--- src/rtl/store_narrow_rmw_if.sv ---
// Bus bundle for the store narrowing unit: request side from the core and
// read/write side toward a data memory without byte enables.
interface store_narrow_rmw_if #(
  parameter int ADDR_W = 32
);
  logic              req_valid;
  logic              req_ready;
  logic [ADDR_W-1:0] req_addr;
  logic [31:0]       req_data;
  logic [1:0]        req_size;
  logic              check_range;
  logic [ADDR_W-1:0] mem_addr;
  logic              mem_rd_en;
  logic [31:0]       mem_rdata;
  logic              mem_rvalid;
  logic              mem_wr_en;
  logic [31:0]       mem_wdata;
  logic              done;
  logic              trunc_ovf;
  logic              err;

  modport master (
    output req_valid, req_addr, req_data, req_size, check_range, mem_rdata, mem_rvalid,
    input  req_ready, mem_addr, mem_rd_en, mem_wr_en, mem_wdata, done, trunc_ovf, err
  );

  modport slave (
    input  req_valid, req_addr, req_data, req_size, check_range, mem_rdata, mem_rvalid,
    output req_ready, mem_addr, mem_rd_en, mem_wr_en, mem_wdata, done, trunc_ovf, err
  );
endinterface

--- src/rtl/store_narrow_rmw.sv ---
// Store-side narrowing unit: sb/sh become read-modify-write cycles on a word
// memory, sw is written directly; optional signed range check on the narrowed value.
module store_narrow_rmw #(
  parameter int ADDR_W     = 32,
  parameter int TIMEOUT    = 15,
  parameter int BIG_ENDIAN = 0
) (
  input  logic              clk,
  input  logic              rst_n,
  store_narrow_rmw_if.slave bus
);
  localparam int CNT_W = $clog2(TIMEOUT + 1);

  typedef enum logic [2:0] {
    ST_IDLE = 3'd0,
    ST_RD   = 3'd1,
    ST_WAIT = 3'd2,
    ST_WR   = 3'd3,
    ST_ERR  = 3'd4
  } state_t;

  state_t            state_r, state_next_s;
  logic [ADDR_W-1:0] addr_r;
  logic [31:0]       data_r;
  logic [1:0]        size_r;
  logic              chk_r;
  logic [31:0]       rdata_r;
  logic [CNT_W-1:0]  cnt_r;

  logic              ready_r, rd_en_r, wr_en_r, done_r, ovf_r, err_r;
  logic [ADDR_W-1:0] mem_addr_r;
  logic [31:0]       mem_wdata_r;

  logic              accept_s, bad_req_s, wait_expired_s;
  logic [ADDR_W-1:0] eff_addr_s;
  logic [31:0]       eff_data_s, eff_rdata_s;
  logic [1:0]        eff_size_s, lane_s;
  logic              eff_chk_s;
  logic              ready_s, rd_en_s, wr_en_s, ovf_s, err_s;
  logic [ADDR_W-1:0] mem_addr_s;
  logic [31:0]       mem_wdata_s;

  // Replace the addressed lane(s) of the old word; lane[1] also picks the half.
  function automatic logic [31:0] merge_lane(input logic [31:0] old_word,
                                             input logic [31:0] wr_data,
                                             input logic [1:0]  size,
                                             input logic [1:0]  lane);
    logic [31:0] res;
    res = old_word;
    case (size)
      2'b00: res[{lane, 3'b000} +: 8] = wr_data[7:0];
      2'b01: begin
        if (lane[1]) res[31:16] = wr_data[15:0];
        else         res[15:0]  = wr_data[15:0];
      end
      2'b10:   res = wr_data;
      default: res = old_word;
    endcase
    return res;
  endfunction

  function automatic logic range_ovf(input logic [31:0] wr_data, input logic [1:0] size);
    logic ovf;
    case (size)
      2'b00:   ovf = (wr_data[31:8]  != {24{wr_data[7]}});
      2'b01:   ovf = (wr_data[31:16] != {16{wr_data[15]}});
      default: ovf = 1'b0;
    endcase
    return ovf;
  endfunction

  assign accept_s  = bus.req_valid & ready_r;
  assign bad_req_s = (bus.req_size == 2'b11)
                   | ((bus.req_size == 2'b01) & bus.req_addr[0])
                   | ((bus.req_size == 2'b10) & (bus.req_addr[1:0] != 2'b00));
  assign wait_expired_s = (cnt_r == CNT_W'(TIMEOUT - 1));

  // Outputs are registered from the next state, so the request and read data
  // must be taken live on the cycle they are being latched.
  assign eff_addr_s  = (state_r == ST_IDLE) ? bus.req_addr    : addr_r;
  assign eff_data_s  = (state_r == ST_IDLE) ? bus.req_data    : data_r;
  assign eff_size_s  = (state_r == ST_IDLE) ? bus.req_size    : size_r;
  assign eff_chk_s   = (state_r == ST_IDLE) ? bus.check_range : chk_r;
  assign eff_rdata_s = (state_r == ST_WAIT) ? bus.mem_rdata   : rdata_r;
  assign lane_s      = (BIG_ENDIAN != 0) ? ~eff_addr_s[1:0] : eff_addr_s[1:0];

  // State register
  always_ff @(posedge clk or negedge rst_n) begin
    if (!rst_n) state_r <= ST_IDLE;
    else        state_r <= state_next_s;
  end

  // Next-state decode
  always_comb begin
    state_next_s = state_r;
    case (state_r)
      ST_IDLE: begin
        if (!accept_s)                  state_next_s = ST_IDLE;
        else if (bad_req_s)             state_next_s = ST_ERR;
        else if (bus.req_size == 2'b10) state_next_s = ST_WR;
        else                            state_next_s = ST_RD;
      end
      ST_RD: state_next_s = ST_WAIT;
      ST_WAIT: begin
        if (bus.mem_rvalid)      state_next_s = ST_WR;
        else if (wait_expired_s) state_next_s = ST_ERR;
        else                     state_next_s = ST_WAIT;
      end
      ST_WR:   state_next_s = ST_IDLE;
      ST_ERR:  state_next_s = ST_IDLE;
      default: state_next_s = ST_IDLE;
    endcase
  end

  // Next values of the registered outputs
  always_comb begin
    ready_s     = (state_next_s == ST_IDLE);
    rd_en_s     = (state_next_s == ST_RD);
    wr_en_s     = (state_next_s == ST_WR);
    err_s       = (state_next_s == ST_ERR);
    mem_addr_s  = mem_addr_r;
    mem_wdata_s = mem_wdata_r;
    ovf_s       = 1'b0;
    if (rd_en_s | wr_en_s) mem_addr_s = {eff_addr_s[ADDR_W-1:2], 2'b00};
    else                   mem_addr_s = mem_addr_r;
    if (wr_en_s) begin
      mem_wdata_s = merge_lane(eff_rdata_s, eff_data_s, eff_size_s, lane_s);
      ovf_s       = eff_chk_s & range_ovf(eff_data_s, eff_size_s);
    end else begin
      mem_wdata_s = mem_wdata_r;
      ovf_s       = 1'b0;
    end
  end

  // Request latch, read-data capture and read timeout counter
  always_ff @(posedge clk or negedge rst_n) begin
    if (!rst_n) begin
      addr_r  <= {ADDR_W{1'b0}};
      data_r  <= 32'h0;
      size_r  <= 2'b00;
      chk_r   <= 1'b0;
      rdata_r <= 32'h0;
      cnt_r   <= {CNT_W{1'b0}};
    end else begin
      if (accept_s) begin
        addr_r <= bus.req_addr;
        data_r <= bus.req_data;
        size_r <= bus.req_size;
        chk_r  <= bus.check_range;
      end
      if (state_r == ST_RD) cnt_r <= {CNT_W{1'b0}};
      else if ((state_r == ST_WAIT) && !bus.mem_rvalid) cnt_r <= cnt_r + CNT_W'(1);
      if ((state_r == ST_WAIT) && bus.mem_rvalid) rdata_r <= bus.mem_rdata;
    end
  end

  // Output registers
  always_ff @(posedge clk or negedge rst_n) begin
    if (!rst_n) begin
      ready_r     <= 1'b1;
      rd_en_r     <= 1'b0;
      wr_en_r     <= 1'b0;
      done_r      <= 1'b0;
      ovf_r       <= 1'b0;
      err_r       <= 1'b0;
      mem_addr_r  <= {ADDR_W{1'b0}};
      mem_wdata_r <= 32'h0;
    end else begin
      ready_r     <= ready_s;
      rd_en_r     <= rd_en_s;
      wr_en_r     <= wr_en_s;
      done_r      <= wr_en_s;
      ovf_r       <= ovf_s;
      err_r       <= err_s;
      mem_addr_r  <= mem_addr_s;
      mem_wdata_r <= mem_wdata_s;
    end
  end

  assign bus.req_ready = ready_r;
  assign bus.mem_rd_en = rd_en_r;
  assign bus.mem_wr_en = wr_en_r;
  assign bus.done      = done_r;
  assign bus.trunc_ovf = ovf_r;
  assign bus.err       = err_r;
  assign bus.mem_addr  = mem_addr_r;
  assign bus.mem_wdata = mem_wdata_r;
endmodule

--- src/flat_wrapper.sv ---
// flat-port wrapper written by rule: the top's interface ports become plain ports
module store_narrow_rmw_flat 
#(
  parameter int ADDR_W     = 32,
  parameter int TIMEOUT    = 15,
  parameter int BIG_ENDIAN = 0
)
  (clk, rst_n, bus_req_valid, bus_req_addr, bus_req_data, bus_req_size, bus_check_range, bus_mem_rdata, bus_mem_rvalid, bus_req_ready, bus_mem_addr, bus_mem_rd_en, bus_mem_wr_en, bus_mem_wdata, bus_done, bus_trunc_ovf, bus_err);
  store_narrow_rmw_if #(.ADDR_W(ADDR_W)) bus_i ();
  input  logic clk;
  input  logic rst_n;
  input wire logic [$bits(bus_i.req_valid)-1:0] bus_req_valid;
  input wire logic [$bits(bus_i.req_addr)-1:0] bus_req_addr;
  input wire logic [$bits(bus_i.req_data)-1:0] bus_req_data;
  input wire logic [$bits(bus_i.req_size)-1:0] bus_req_size;
  input wire logic [$bits(bus_i.check_range)-1:0] bus_check_range;
  input wire logic [$bits(bus_i.mem_rdata)-1:0] bus_mem_rdata;
  input wire logic [$bits(bus_i.mem_rvalid)-1:0] bus_mem_rvalid;
  output wire logic [$bits(bus_i.req_ready)-1:0] bus_req_ready;
  output wire logic [$bits(bus_i.mem_addr)-1:0] bus_mem_addr;
  output wire logic [$bits(bus_i.mem_rd_en)-1:0] bus_mem_rd_en;
  output wire logic [$bits(bus_i.mem_wr_en)-1:0] bus_mem_wr_en;
  output wire logic [$bits(bus_i.mem_wdata)-1:0] bus_mem_wdata;
  output wire logic [$bits(bus_i.done)-1:0] bus_done;
  output wire logic [$bits(bus_i.trunc_ovf)-1:0] bus_trunc_ovf;
  output wire logic [$bits(bus_i.err)-1:0] bus_err;
  assign bus_i.req_valid = bus_req_valid;
  assign bus_i.req_addr = bus_req_addr;
  assign bus_i.req_data = bus_req_data;
  assign bus_i.req_size = bus_req_size;
  assign bus_i.check_range = bus_check_range;
  assign bus_i.mem_rdata = bus_mem_rdata;
  assign bus_i.mem_rvalid = bus_mem_rvalid;
  assign bus_req_ready = bus_i.req_ready;
  assign bus_mem_addr = bus_i.mem_addr;
  assign bus_mem_rd_en = bus_i.mem_rd_en;
  assign bus_mem_wr_en = bus_i.mem_wr_en;
  assign bus_mem_wdata = bus_i.mem_wdata;
  assign bus_done = bus_i.done;
  assign bus_trunc_ovf = bus_i.trunc_ovf;
  assign bus_err = bus_i.err;
  store_narrow_rmw #(.ADDR_W(ADDR_W), .TIMEOUT(TIMEOUT), .BIG_ENDIAN(BIG_ENDIAN)) u_core (.clk(clk), .rst_n(rst_n), .bus(bus_i));
endmodule
--- config.mk ---
export PLATFORM = ihp-sg13g2
export DESIGN_NAME = store_narrow_rmw_flat
export DESIGN_NICKNAME = d
export VERILOG_FILES = /design/src/rtl/store_narrow_rmw_if.sv /design/src/rtl/store_narrow_rmw.sv /design/src/flat_wrapper.sv
export SDC_FILE = /design/constraint.sdc
export NUM_CORES = 1
export LEC_CHECK = 0
export BUFFER_PORTS_ARGS = -buffer_cell sg13g2_buf_4
export CAP_MARGIN = 20
export CORE_MARGIN = 22
export CORE_UTILIZATION = 45
export DETAILED_ROUTE_END_ITERATION = 10
export GPL_TIMING_DRIVEN = 1
export PLACE_DENSITY = 0.69
export SYNTH_ARGS = -nofsm -noshare
export SYNTH_HDL_FRONTEND = slang
export SYNTH_SLANG_ARGS = --single-unit
--- constraint.sdc ---
create_clock -name clk -period 1.3 [get_ports clk]
set_clock_uncertainty 0.05 [all_clocks]
set_input_delay 0.195 -clock clk [delete_from_list [all_inputs] [get_ports clk]]
set_output_delay 0.195 -clock clk [all_outputs]
set_load 0.01 [all_outputs]
==> out/qor.yml, run 1 <==
status: "complete, but fails checks"
violations: "max-fanout violations, negative setup slack"
critPathBufInv: 2
cp-startpoint: "u_core.bus.err$_DFF_PN0_"
wl_metal4_um: 1180
syn_area_per_cell_um2: 20.2
yosysUniqueCellTypes: 35
cp-end-kind: "register"
maxCapViolCount: 0
yosys_warnings: 1
n_antenna_cell: 0
syn_inst: 809
path_cells: "or3_1, buf_2, nor2_2, a21oi_2, buf_8, or4_1, nor4_2"
finalHoldViolCount: 0
worstSkewPairLatency_ns: 0.38
totalWireLength_um: 40300
postRouteAntennaNets: 0
io-pin-count: 173
arrival_ns: 1.55
pre_cts_slack_ns: -0.116
hold_slack_ns: 0.0698
worstSetupPathType: "reg2reg"
cts_buffers: 49
grt-ovfl-total: 0
tap_cells: 0
die_x_um: 235
die_height_um: 235
grt.total_usage_pct: 9.56
drt_pass1_iterations: 4
slew_violations: 0
fp.coreArea_um2: 35900
fmax_mhz: 736
ys_ff_latch: 172
drcViolationCount: 0
synth_flop_cell: "dfrbpq_1"
grt_pass1_wl_um: 59600
rows: 50
setup_viol: 15
vdd_drop_max_mv: 12.4
regToRegStartpoint: "u_core.bus.err$_DFF_PN0_"
cp_max_fo: 8
r2r_cells: 7
gp_congestion: 0.520
rsz0062_at_grt: "yes"
fin_crit_sh_pct: 105
worst-slew-pin-transition_ns: 0.380
place_hpwl_um: 30300
path_delay_family: "simple AND/OR/NAND/NOR gates"
startpoint_type: "register"
routed_via_density: 6.22
tns_ns: -0.249
syn-cell-area_um2: 16300
wl_metal2_um: 21900
power.total_mw: 28.4
portBuffers: 170
drive_above_1_share_pct: 27.5
crit_cells: 7
die_area_um2: 55000
cellLeakagePower_nw: 1020
p_per_area_nw_per_um2: 1200
finalWorstSetupSlack_ns: -0.0589
grt_pass1_vias: 8188
antenna_found_initial: 0
clockBufferDepth: 3
slowest_stage: "or4_1"
grt_max_degree: 17
critPathRequiredTime_ns: 1.49
nets: 1361
finalCriticalPeriod_ns: 1.36
cts_root_buf: "buf_8"
wl_per_cell_um: 31.8
wl_metal3_um: 17300
cts_tree: "built"
max_stage_delay_ns: 0.24
drv_fanout: 1
cts.sink_count: 172
slew_headroom_pct: 84.8
initialDrtViolationCount: 402
worst_hold_path.num_cells: 5
htreeDepth: 5
synth-seq-area-share_pct: 51.6
hp-class: "in2reg"
highest_layer: "Metal5"
fin_util_pct: 65.8
start_util_pct: 45.5
hold_start: "bus_mem_rvalid"
syn2layout_area_growth_pct: 44.7
path_clk_slew_ns: 0.03
vias: 7892
==> through the flow <==
step                      instances  area [um^2]
after floorplan                 810        16400
after detailed placement       1100        20000
after CTS                      1258        23300
final                          1268        23600
after global routing           1268        23600
after global placement         1100        20000
==> repair_timing <==
action,CTS,global route
hold buffers,96,0
endpoints found under the setup margin,48,95
resized for setup,14,53
setup buffers,1,11
hold endpoints to repair,97,0
cloned,0,0
pin swaps,7,20
==> placed cells by master (no fill, tap or decap), drive strengths merged <==
cell / count
o21ai: 66
nand4: 20
nand3: 28
nand3b: 2
mux2: 198
dfrbpq: 172
xnor2: 4
inv: 25
nor2b: 7
a221oi: 35
and3: 1
nand2: 84
and4: 2
or4: 2
a21oi: 24
nor2: 21
a22oi: 15
tielo: 2
nand2b: 7
nor4: 23
or3: 2
buf: 421
and2: 1
nor3: 8
dlygate4sd3: 96
or2: 2
==> synthesized netlist by cell type (3+ instances only) <==
cell type | number | area share [%]
mux2_1 | 198 | 22
dfrbpq_1 | 172 | 52
nand2_1 | 83 | 3.7
o21ai_1 | 66 | 3.7
a221oi_1 | 35 | 3.1
nand3_1 | 28 | 1.6
buf_2 | 27 | 1.5
nor4_1 | 23 | 1.5
a21oi_1 | 22 | 1.2
buf_1 | 21 | 0.93
nand4_1 | 20 | 1.3
nor2_1 | 18 | 0.80
buf_4 | 16 | 1.4
a22oi_1 | 15 | 1.0
inv_1 | 11 | 0.37
buf_8 | 7 | 1.0
nor3_1 | 7 | 0.39
nand2b_1 | 6 | 0.33
nor2b_1 | 5 | 0.28
xnor2_1 | 4 | 0.36
nor2_2 | 3 | 0.20
==> metal layers <==
metal	global-route usage (%)	vias up
Metal1	-	4017
Metal2	24.0	3681
Metal3	15.0	190
Metal4	0.232	4
Metal5	0	-
==> sequential cells by signal, indices dropped and copies added (netlist names) <==
| name | flops |
|---|---|
| u_core.bus.mem_addr | 30 |
| u_core.addr_r | 32 |
| u_core.bus.err | 1 |
| u_core.bus.mem_rd_en | 1 |
| u_core.size_r | 2 |
| u_core.bus.mem_wdata | 32 |
| u_core.bus.trunc_ovf | 1 |
| u_core.bus.req_ready | 1 |
| u_core.bus.mem_wr_en | 1 |
| u_core.state_r | 2 |
| u_core.data_r | 32 |
| u_core.rdata_r | 32 |
| u_core.chk_r | 1 |
| u_core.cnt_r | 4 |
==> cells by family after synthesis <==
kind of cell | Yosys count | share of synthesized area, %
simple gates | 210 | 11.4
mux | 198 | 22.0
flops | 172 | 51.6
compound gates | 140 | 9.17
buf+inv | 84 | 5.45
xor+xnor | 4 | 0.355
other cells | 1 | 0.0444
==> final cells by class <==
class | count | area [um^2]
multi-input combinational | 552 | 7130
sequential | 172 | 8430
clock inverter | 12 | 65.3
inverter | 13 | 98.0
timing repair buffer | 468 | 6400
tie | 2 | 14.5
fill | 1573 | 12300
clock buffer | 49 | 1500
==> worst register-to-register path: stages, from the launching register on <==
cell and delay, ns:
dfrbpq_2 0.19, or3_1 0.19, buf_2 0.11, nor2_2 0.09
a21oi_2 0.14, buf_8 0.13, or4_1 0.24, nor4_2 0.09
==> report_power, final <==
part	switching (mW)	internal, mW
Combinational	4.71	6.37
Clock	1.77	3.68
Sequential	1.17	10.7
==> worst paths after layout <==
kind,slack [ns],to
hold reg to reg,0.26,u_core.bus.mem_wdata[24]$_DFFE_PN0P_
setup reg to reg,-0.06,u_core.bus.trunc_ovf$_DFF_PN0_
hold / removal,0.07,u_core.bus.err$_DFF_PN0_
max in group asynchronous,0.36,u_core.addr_r[11]$_DFFE_PN0P_
min in group asynchronous,0.36,u_core.addr_r[26]$_DFFE_PN0P_
setup / recovery,-0.06,u_core.bus.trunc_ovf$_DFF_PN0_
Note: power is estimated with default switching activity, not from simulation.
==> run 2: changes to the inputs <==
SETUP_SLACK_MARGIN = 0.3   (was not set)
SKIP_LAST_GASP = 1   (was not set)
TNS_END_PERCENT = 30   (was not set)
==> run 2 against run 1 <==
  * The run still ends with max-fanout violations, negative setup slack unresolved
  * Global-route usage barely moved
  * Die area did not move
  * Setup slack got worse by 0.030 ns
  * Cell count rose by 0.39%
  * Non-clock buffer count rose by 5
  * Power rose by 0.82%
  * Flip-flop and latch count did not move
  * Largest cell class unchanged
==> out/qor.yml, run 2 (same netlist as run 1, synthesis figures left out) <==
fin_crit_sh_pct: 107  # was 105%
die_area_um2: 55000  # unchanged
syn2layout_area_growth_pct: 46.7  # was 44.7%
critPathRequiredTime_ns: 1.51  # was 1.49 ns
r2r_cells: 9  # was 7
postRouteAntennaNets: 0  # unchanged
cp-end-kind: "register"  # unchanged
die_x_um: 235  # unchanged
n_antenna_cell: 0  # unchanged
routed_via_density: 6.21  # was 6.22
startpoint_type: "register"  # unchanged
totalWireLength_um: 40800  # was 40300 um
status: "complete, but fails checks"  # unchanged
slowest_stage: "or3_2"  # was or4_1
grt-ovfl-total: 0  # unchanged
fmax_mhz: 720  # was 736 MHz
finalWorstSetupSlack_ns: -0.0885  # was -0.0589 ns
worstSkewPairLatency_ns: 0.38  # about the same
cts_buffers: 49  # unchanged
setup_viol: 57  # was 15
hold_start: "bus_req_addr[0]"  # was bus_mem_rvalid
vias: 7906  # was 7892
htreeDepth: 5  # unchanged
start_util_pct: 45.5  # unchanged
nets: 1366  # was 1361
clockBufferDepth: 3  # unchanged
mostFrequentLayoutCells: "mux2_1, buf_4, dfrbpq_1"  # was buf_4, mux2_1, dfrbpq_1
rsz0062_at_grt: "yes"  # unchanged
wl_per_cell_um: 32.0  # was 31.8 um
worst-slew-pin-transition_ns: 0.354  # was 0.380 ns
vdd_drop_max_mv: 19.0  # was 12.4 mV
drcViolationCount: 0  # unchanged
worst_hold_path.num_cells: 3  # was 5
drt_pass1_iterations: 4  # unchanged
path_delay_family: "simple AND/OR/NAND/NOR gates"  # unchanged
r2r_slack_ns: -0.09  # was -0.06 ns
portBuffers: 170  # unchanged
grt_pass1_wl_um: 60400  # was 59600 um
hold_path_end: "u_core.addr_r[0]$_DFFE_PN0P_"  # was u_core.bus.err$_DFF_PN0_
violations: "max-fanout violations, negative setup slack"  # unchanged
drv_fanout: 1  # unchanged
cp_max_fo: 8  # unchanged
power.total_mw: 28.6  # was 28.4 mW
die_height_um: 235  # unchanged
multi_input_area_um2: 7190  # was 7130 um^2
maxCapViolCount: 0  # unchanged
critPathBufInv: 4  # was 2
finalCriticalPeriod_ns: 1.39  # was 1.36 ns
grt.total_usage_pct: 9.59  # was 9.56%
cp-startpoint: "u_core.state_r[0]$_DFF_PN0_"  # was u_core.bus.err$_DFF_PN0_
path_clk_slew_ns: 0.03  # about the same
place_hpwl_um: 30500  # was 30300 um
reg2reg_to: "u_core.bus.mem_wdata[27]$_DFFE_PN0P_"  # was u_core.bus.trunc_ovf$_DFF_PN0_
drive_above_1_share_pct: 28.9  # was 27.5%
max_stage_delay_ns: 0.25  # was 0.24 ns
slew_violations: 0  # unchanged
cellLeakagePower_nw: 1010  # was 1020 nW
grt_max_degree: 17  # unchanged
tap_cells: 0  # unchanged
io-pin-count: 173  # unchanged
worstSetupPathType: "reg2reg"  # unchanged
initialDrtViolationCount: 386  # was 402
layout_commonest_cell: "mux2_1"  # was buf_4
p_per_area_nw_per_um2: 1190  # was 1200 nW/um^2
path_cells: "or3_2, buf_4, buf_8, buf_2, nand2_1, buf_1, a22oi_1, nor4_2, o21ai_1"  # was or3_1, buf_2, nor2_2, a21oi_2, buf_8, or4_1, nor4_2
regToRegStartpoint: "u_core.state_r[0]$_DFF_PN0_"  # was u_core.bus.err$_DFF_PN0_
fillers: 1579  # was 1573
rows: 50  # unchanged
cts_tree: "built"  # unchanged
fp.coreArea_um2: 35900  # unchanged
finalHoldViolCount: 0  # unchanged
regArea_um2: 8430  # about the same
cts.sink_count: 172  # unchanged
grt_pass1_vias: 8437  # was 8188
arrival_ns: 1.60  # was 1.55 ns
cts_root_buf: "buf_8"  # unchanged
slew_headroom_pct: 85.9  # was 84.8%
hp-class: "in2reg"  # unchanged
gp_congestion: 0.540  # was 0.520
antenna_found_initial: 0  # unchanged
pre_cts_slack_ns: -0.106  # was -0.116 ns
==> run 2: cell types whose count changed in the layout (fill, tap and decap cells not counted), sizes merged <==
cell,delta
dlygate4sd3,-1
buf,+6
==> run 2: worst max path at each step <==
stage,endpoint,slack [ns],depth (start not counted)
2_1_floorplan,u_core.bus.mem_wdata[7]$_DFFE_PN0P_,-0.003,9
3_3_place_gp,u_core.bus.trunc_ovf$_DFF_PN0_,-0.14,7
3_5_place_dp,u_core.bus.mem_wdata[31]$_DFFE_PN0P_,-0.11,7
4_1_cts,u_core.bus.mem_wdata[0]$_DFFE_PN0P_,-0.06,6
5_1_grt,u_core.bus.mem_wdata[27]$_DFFE_PN0P_,-0.10,9
6_report,u_core.bus.mem_wdata[27]$_DFFE_PN0P_,-0.09,9
==> run 2: worst register-to-register path, stage by stage, from the launching register on <==
cell and delay [ns]:
dfrbpq_1 0.18, or3_2 0.25, buf_4 0.11, buf_8 0.08, buf_2 0.10, nand2_1 0.07
buf_1 0.09, a22oi_1 0.09, nor4_2 0.18, o21ai_1 0.09
==> run 2: power breakdown <==
group | total (mW) | switching (mW) | internal (mW)
Sequential | 11.8 | 1.13 | 10.7
Combinational | 11.4 | 4.84 | 6.52
Clock | 5.44 | 1.76 | 3.68
==> run 2: final cells by class <==
| class | count | share of cell area (%) |
|---|---|---|
| repair buffers | 473 | 27.8 |
| clock inverters | 12 | 0.273 |
| clock buffers | 49 | 6.28 |
| multi-input cells | 552 | 30.0 |
| tie cells | 2 | 0.0606 |
| inverters | 13 | 0.424 |
| flip-flops and latches | 172 | 35.2 |
==> run 2: stage by stage <==
step	hold slack [ns]	setup TNS [ns]	instance area [um^2]	util, %	std cells
floorplan	0.241	-0.0238	16500	-	810
global placement	0.236	-4.43	19900	55.3	1082
detailed placement	0.237	-3.76	19900	55.3	1082
CTS	0.0493	-0.609	23400	65.2	1254
global route	0.0568	-3.67	24000	66.7	1273
finish	0.0672	-1.62	24000	66.7	1273
==> run 2: per-layer routing <==
metal,up-vias,track usage [%],wire (um)
Metal1,4035,-,-
Metal4,0,0.208,1120
Metal5,-,0,0
Metal2,3651,23.3,21500
Metal3,220,15.7,18100
==> run 2: what timing repair did <==
action,in CTS,in global routing
gates resized for setup,46,48
hold endpoints to repair,95,0
setup endpoints to repair,159,188
hold buffers,95,0
setup buffers,16,19
pin swaps,21,31
==> run 3: changes to the inputs <==
PLACE_DENSITY = 0.7   (was 0.69)
==> run 3 against run 2 <==
  * The flow still finishes with violations (max-fanout violations, negative setup slack)
  * Power is 1.8% higher
  * Die area stayed put
  * Clock power hardly changed
  * Design area is 1.1% higher
  * Core utilization is 0.73 points higher
  * Global-route usage is 0.35 points higher
  * Via count is 2.3% higher
  * Non-clock buffer count is 31 higher
  * Register-to-register slack worse by 0.02 ns
  * Routed wire length is 2.5% higher
  * Fmax is 1.7% lower
  * Critical path type unchanged
  * Highest routed layer is now Metal5
==> out/qor.yml, run 3 (same netlist as run 1, synthesis figures left out) <==
finalCriticalPeriod_ns: 1.41  # was 1.39 ns
placed_area_um2: 19900  # about the same
cp-end-kind: "register"  # unchanged
htreeDepth: 5  # unchanged
cts_root_buf: "buf_8"  # unchanged
grt_pass1_vias: 8513  # was 8437
mostFrequentLayoutCells: "buf_4, mux2_1, dfrbpq_1"  # was mux2_1, buf_4, dfrbpq_1
status: "complete, but fails checks"  # unchanged
cp_max_fo: 6  # was 8
totalWireLength_um: 41800  # was 40800 um
rsz0062_at_grt: "yes"  # unchanged
dp_cells: 1104  # was 1082
grt_pass1_wl_um: 62100  # was 60400 um
die_height_um: 235  # unchanged
layout_commonest_cell: "buf_4"  # was mux2_1
startpoint_type: "register"  # unchanged
die_x_um: 235  # unchanged
critPathBufInv: 4  # unchanged
drive_above_1_share_pct: 29.5  # was 28.9%
slew_headroom_pct: 86.7  # was 85.9%
path_clk_slew_ns: 0.03  # about the same
cts_tree: "built"  # unchanged
die_area_um2: 55000  # unchanged
initialDrtViolationCount: 474  # was 386
slowest_stage: "or3_2"  # unchanged
fillers: 1560  # was 1579
finalWorstSetupSlack_ns: -0.113  # was -0.0885 ns
clockBufferDepth: 3  # unchanged
drt_pass1_iterations: 4  # unchanged
n_antenna_cell: 0  # unchanged
setup_viol: 57  # unchanged
gp_congestion: 0.526  # was 0.540
power.total_mw: 29.1  # was 28.6 mW
finalHoldViolCount: 0  # unchanged
grt.total_usage_pct: 9.94  # was 9.59%
arrival_ns: 1.62  # was 1.60 ns
place_hpwl_um: 30600  # was 30500 um
postRouteAntennaNets: 0  # unchanged
cts.sink_count: 172  # unchanged
vdd_drop_max_mv: 37.9  # was 19.0 mV
tns_ns: -2.25  # was -1.62 ns
path_cells: "or3_2, buf_4, buf_8, buf_8, mux2_2, buf_8, a221oi_1, o21ai_1"  # was or3_2, buf_4, buf_8, buf_2, nand2_1, buf_1, a22oi_1, nor4_2, o21ai_1
fin_crit_sh_pct: 109  # was 107%
fin_util_pct: 67.4  # was 66.7%
grt-ovfl-total: 0  # unchanged
hold_slack_ns: 0.0757  # was 0.0672 ns
pre_cts_slack_ns: -0.145  # was -0.106 ns
vias: 8090  # was 7906
rows: 50  # unchanged
portBuffers: 170  # unchanged
slew_violations: 0  # unchanged
worst-slew-pin-transition_ns: 0.334  # was 0.354 ns
cpMostUsedCell: "buf_8"
drcViolationCount: 0  # unchanged
path_delay_family: "buffers and inverters"  # was simple AND/OR/NAND/NOR gates
antenna_found_initial: 0  # unchanged
nets: 1397  # was 1366
routed_via_density: 6.20  # was 6.21
violations: "max-fanout violations, negative setup slack"  # unchanged
fp.coreArea_um2: 35900  # unchanged
fmax_mhz: 708  # was 720 MHz
io-pin-count: 173  # unchanged
tap_cells: 0  # unchanged
worstSetupPathType: "reg2reg"  # unchanged
grt_max_degree: 17  # unchanged
p_per_area_nw_per_um2: 1200  # was 1190 nW/um^2
max_stage_delay_ns: 0.25  # about the same
fin_area_um2: 24200  # was 24000 um^2
drv_fanout: 1  # unchanged
worstSkewPairLatency_ns: 0.38  # about the same
hp-class: "in2reg"  # unchanged
cts_buffers: 49  # unchanged
maxCapViolCount: 0  # unchanged
cellLeakagePower_nw: 992  # was 1010 nW
start_util_pct: 45.5  # unchanged
critPathRequiredTime_ns: 1.50  # was 1.51 ns
wl_per_cell_um: 32.0  # about the same
syn2layout_area_growth_pct: 48.3  # was 46.7%
final_cell_count_no_fill: 1304  # was 1273
run 3: report_power, final:
part | internal, mW | switching, mW | total [mW]
combinational | 6.92 | 4.94 | 11.9
clock | 3.68 | 1.74 | 5.42
sequential | 10.7 | 1.16 | 11.9
run 3: path summary, 6_finish.rpt:
| check | start | end | slack, ns | cells past startpoint |
|---|---|---|---|---|
| max reg2reg | u_core.bus.err$_DFF_PN0_ | u_core.bus.mem_wdata[15]$_DFFE_PN0P_ | -0.11 | 8 |
| min | bus_req_data[31] | u_core.data_r[31]$_DFFE_PN0P_ | 0.08 | 3 |
| max | u_core.bus.err$_DFF_PN0_ | u_core.bus.mem_wdata[15]$_DFFE_PN0P_ | -0.11 | 8 |
| min reg2reg | u_core.bus.mem_wdata[17]$_DFFE_PN0P_ | u_core.bus.mem_wdata[17]$_DFFE_PN0P_ | 0.25 | 2 |
| min in group asynchronous | rst_n | u_core.rdata_r[22]$_DFFE_PN0P_ | 0.09 | 2 |
| max in group asynchronous | rst_n | u_core.state_r[1]$_DFF_PN0_ | 0.69 | 3 |
run 3: worst reg2reg max path, delay by kind of cell, from the launching register on:
family          cells  stage delay (ns)
compound gates      2             0.27
mux                 1             0.18
buf+inv             4             0.36
flops               1             0.19
simple gates        1             0.25
run 3: area by class of cell:
class                      count  area [um^2]  area share (%)
sequential                   172         8440            34.8
multi-input combinational    552         7200            29.7
timing repair buffer         504         6910            28.5
clock buffer                  49         1500            6.21
inverter                      13         98.0           0.404
clock inverter                12         65.3           0.270
tie                            2         14.5          0.0599
run 3: metal layers:
metal	GRT usage, %	wire (um)	vias to the layer above
Metal1	-	-	4093
Metal2	24.6	21600	3775
Metal3	15.9	18600	214
Metal4	0.216	1490	8
Metal5	0	140	-
run 3: timing repair:
| action | 4_1_cts | 5_1_grt |
|---|---|---|
| pin swaps | 24 | 30 |
| resized for setup | 68 | 60 |
| setup buffers | 27 | 17 |
| setup endpoints to repair | 166 | 176 |
| hold buffers | 95 | 0 |
| hold endpoints to repair | 95 | 0 |
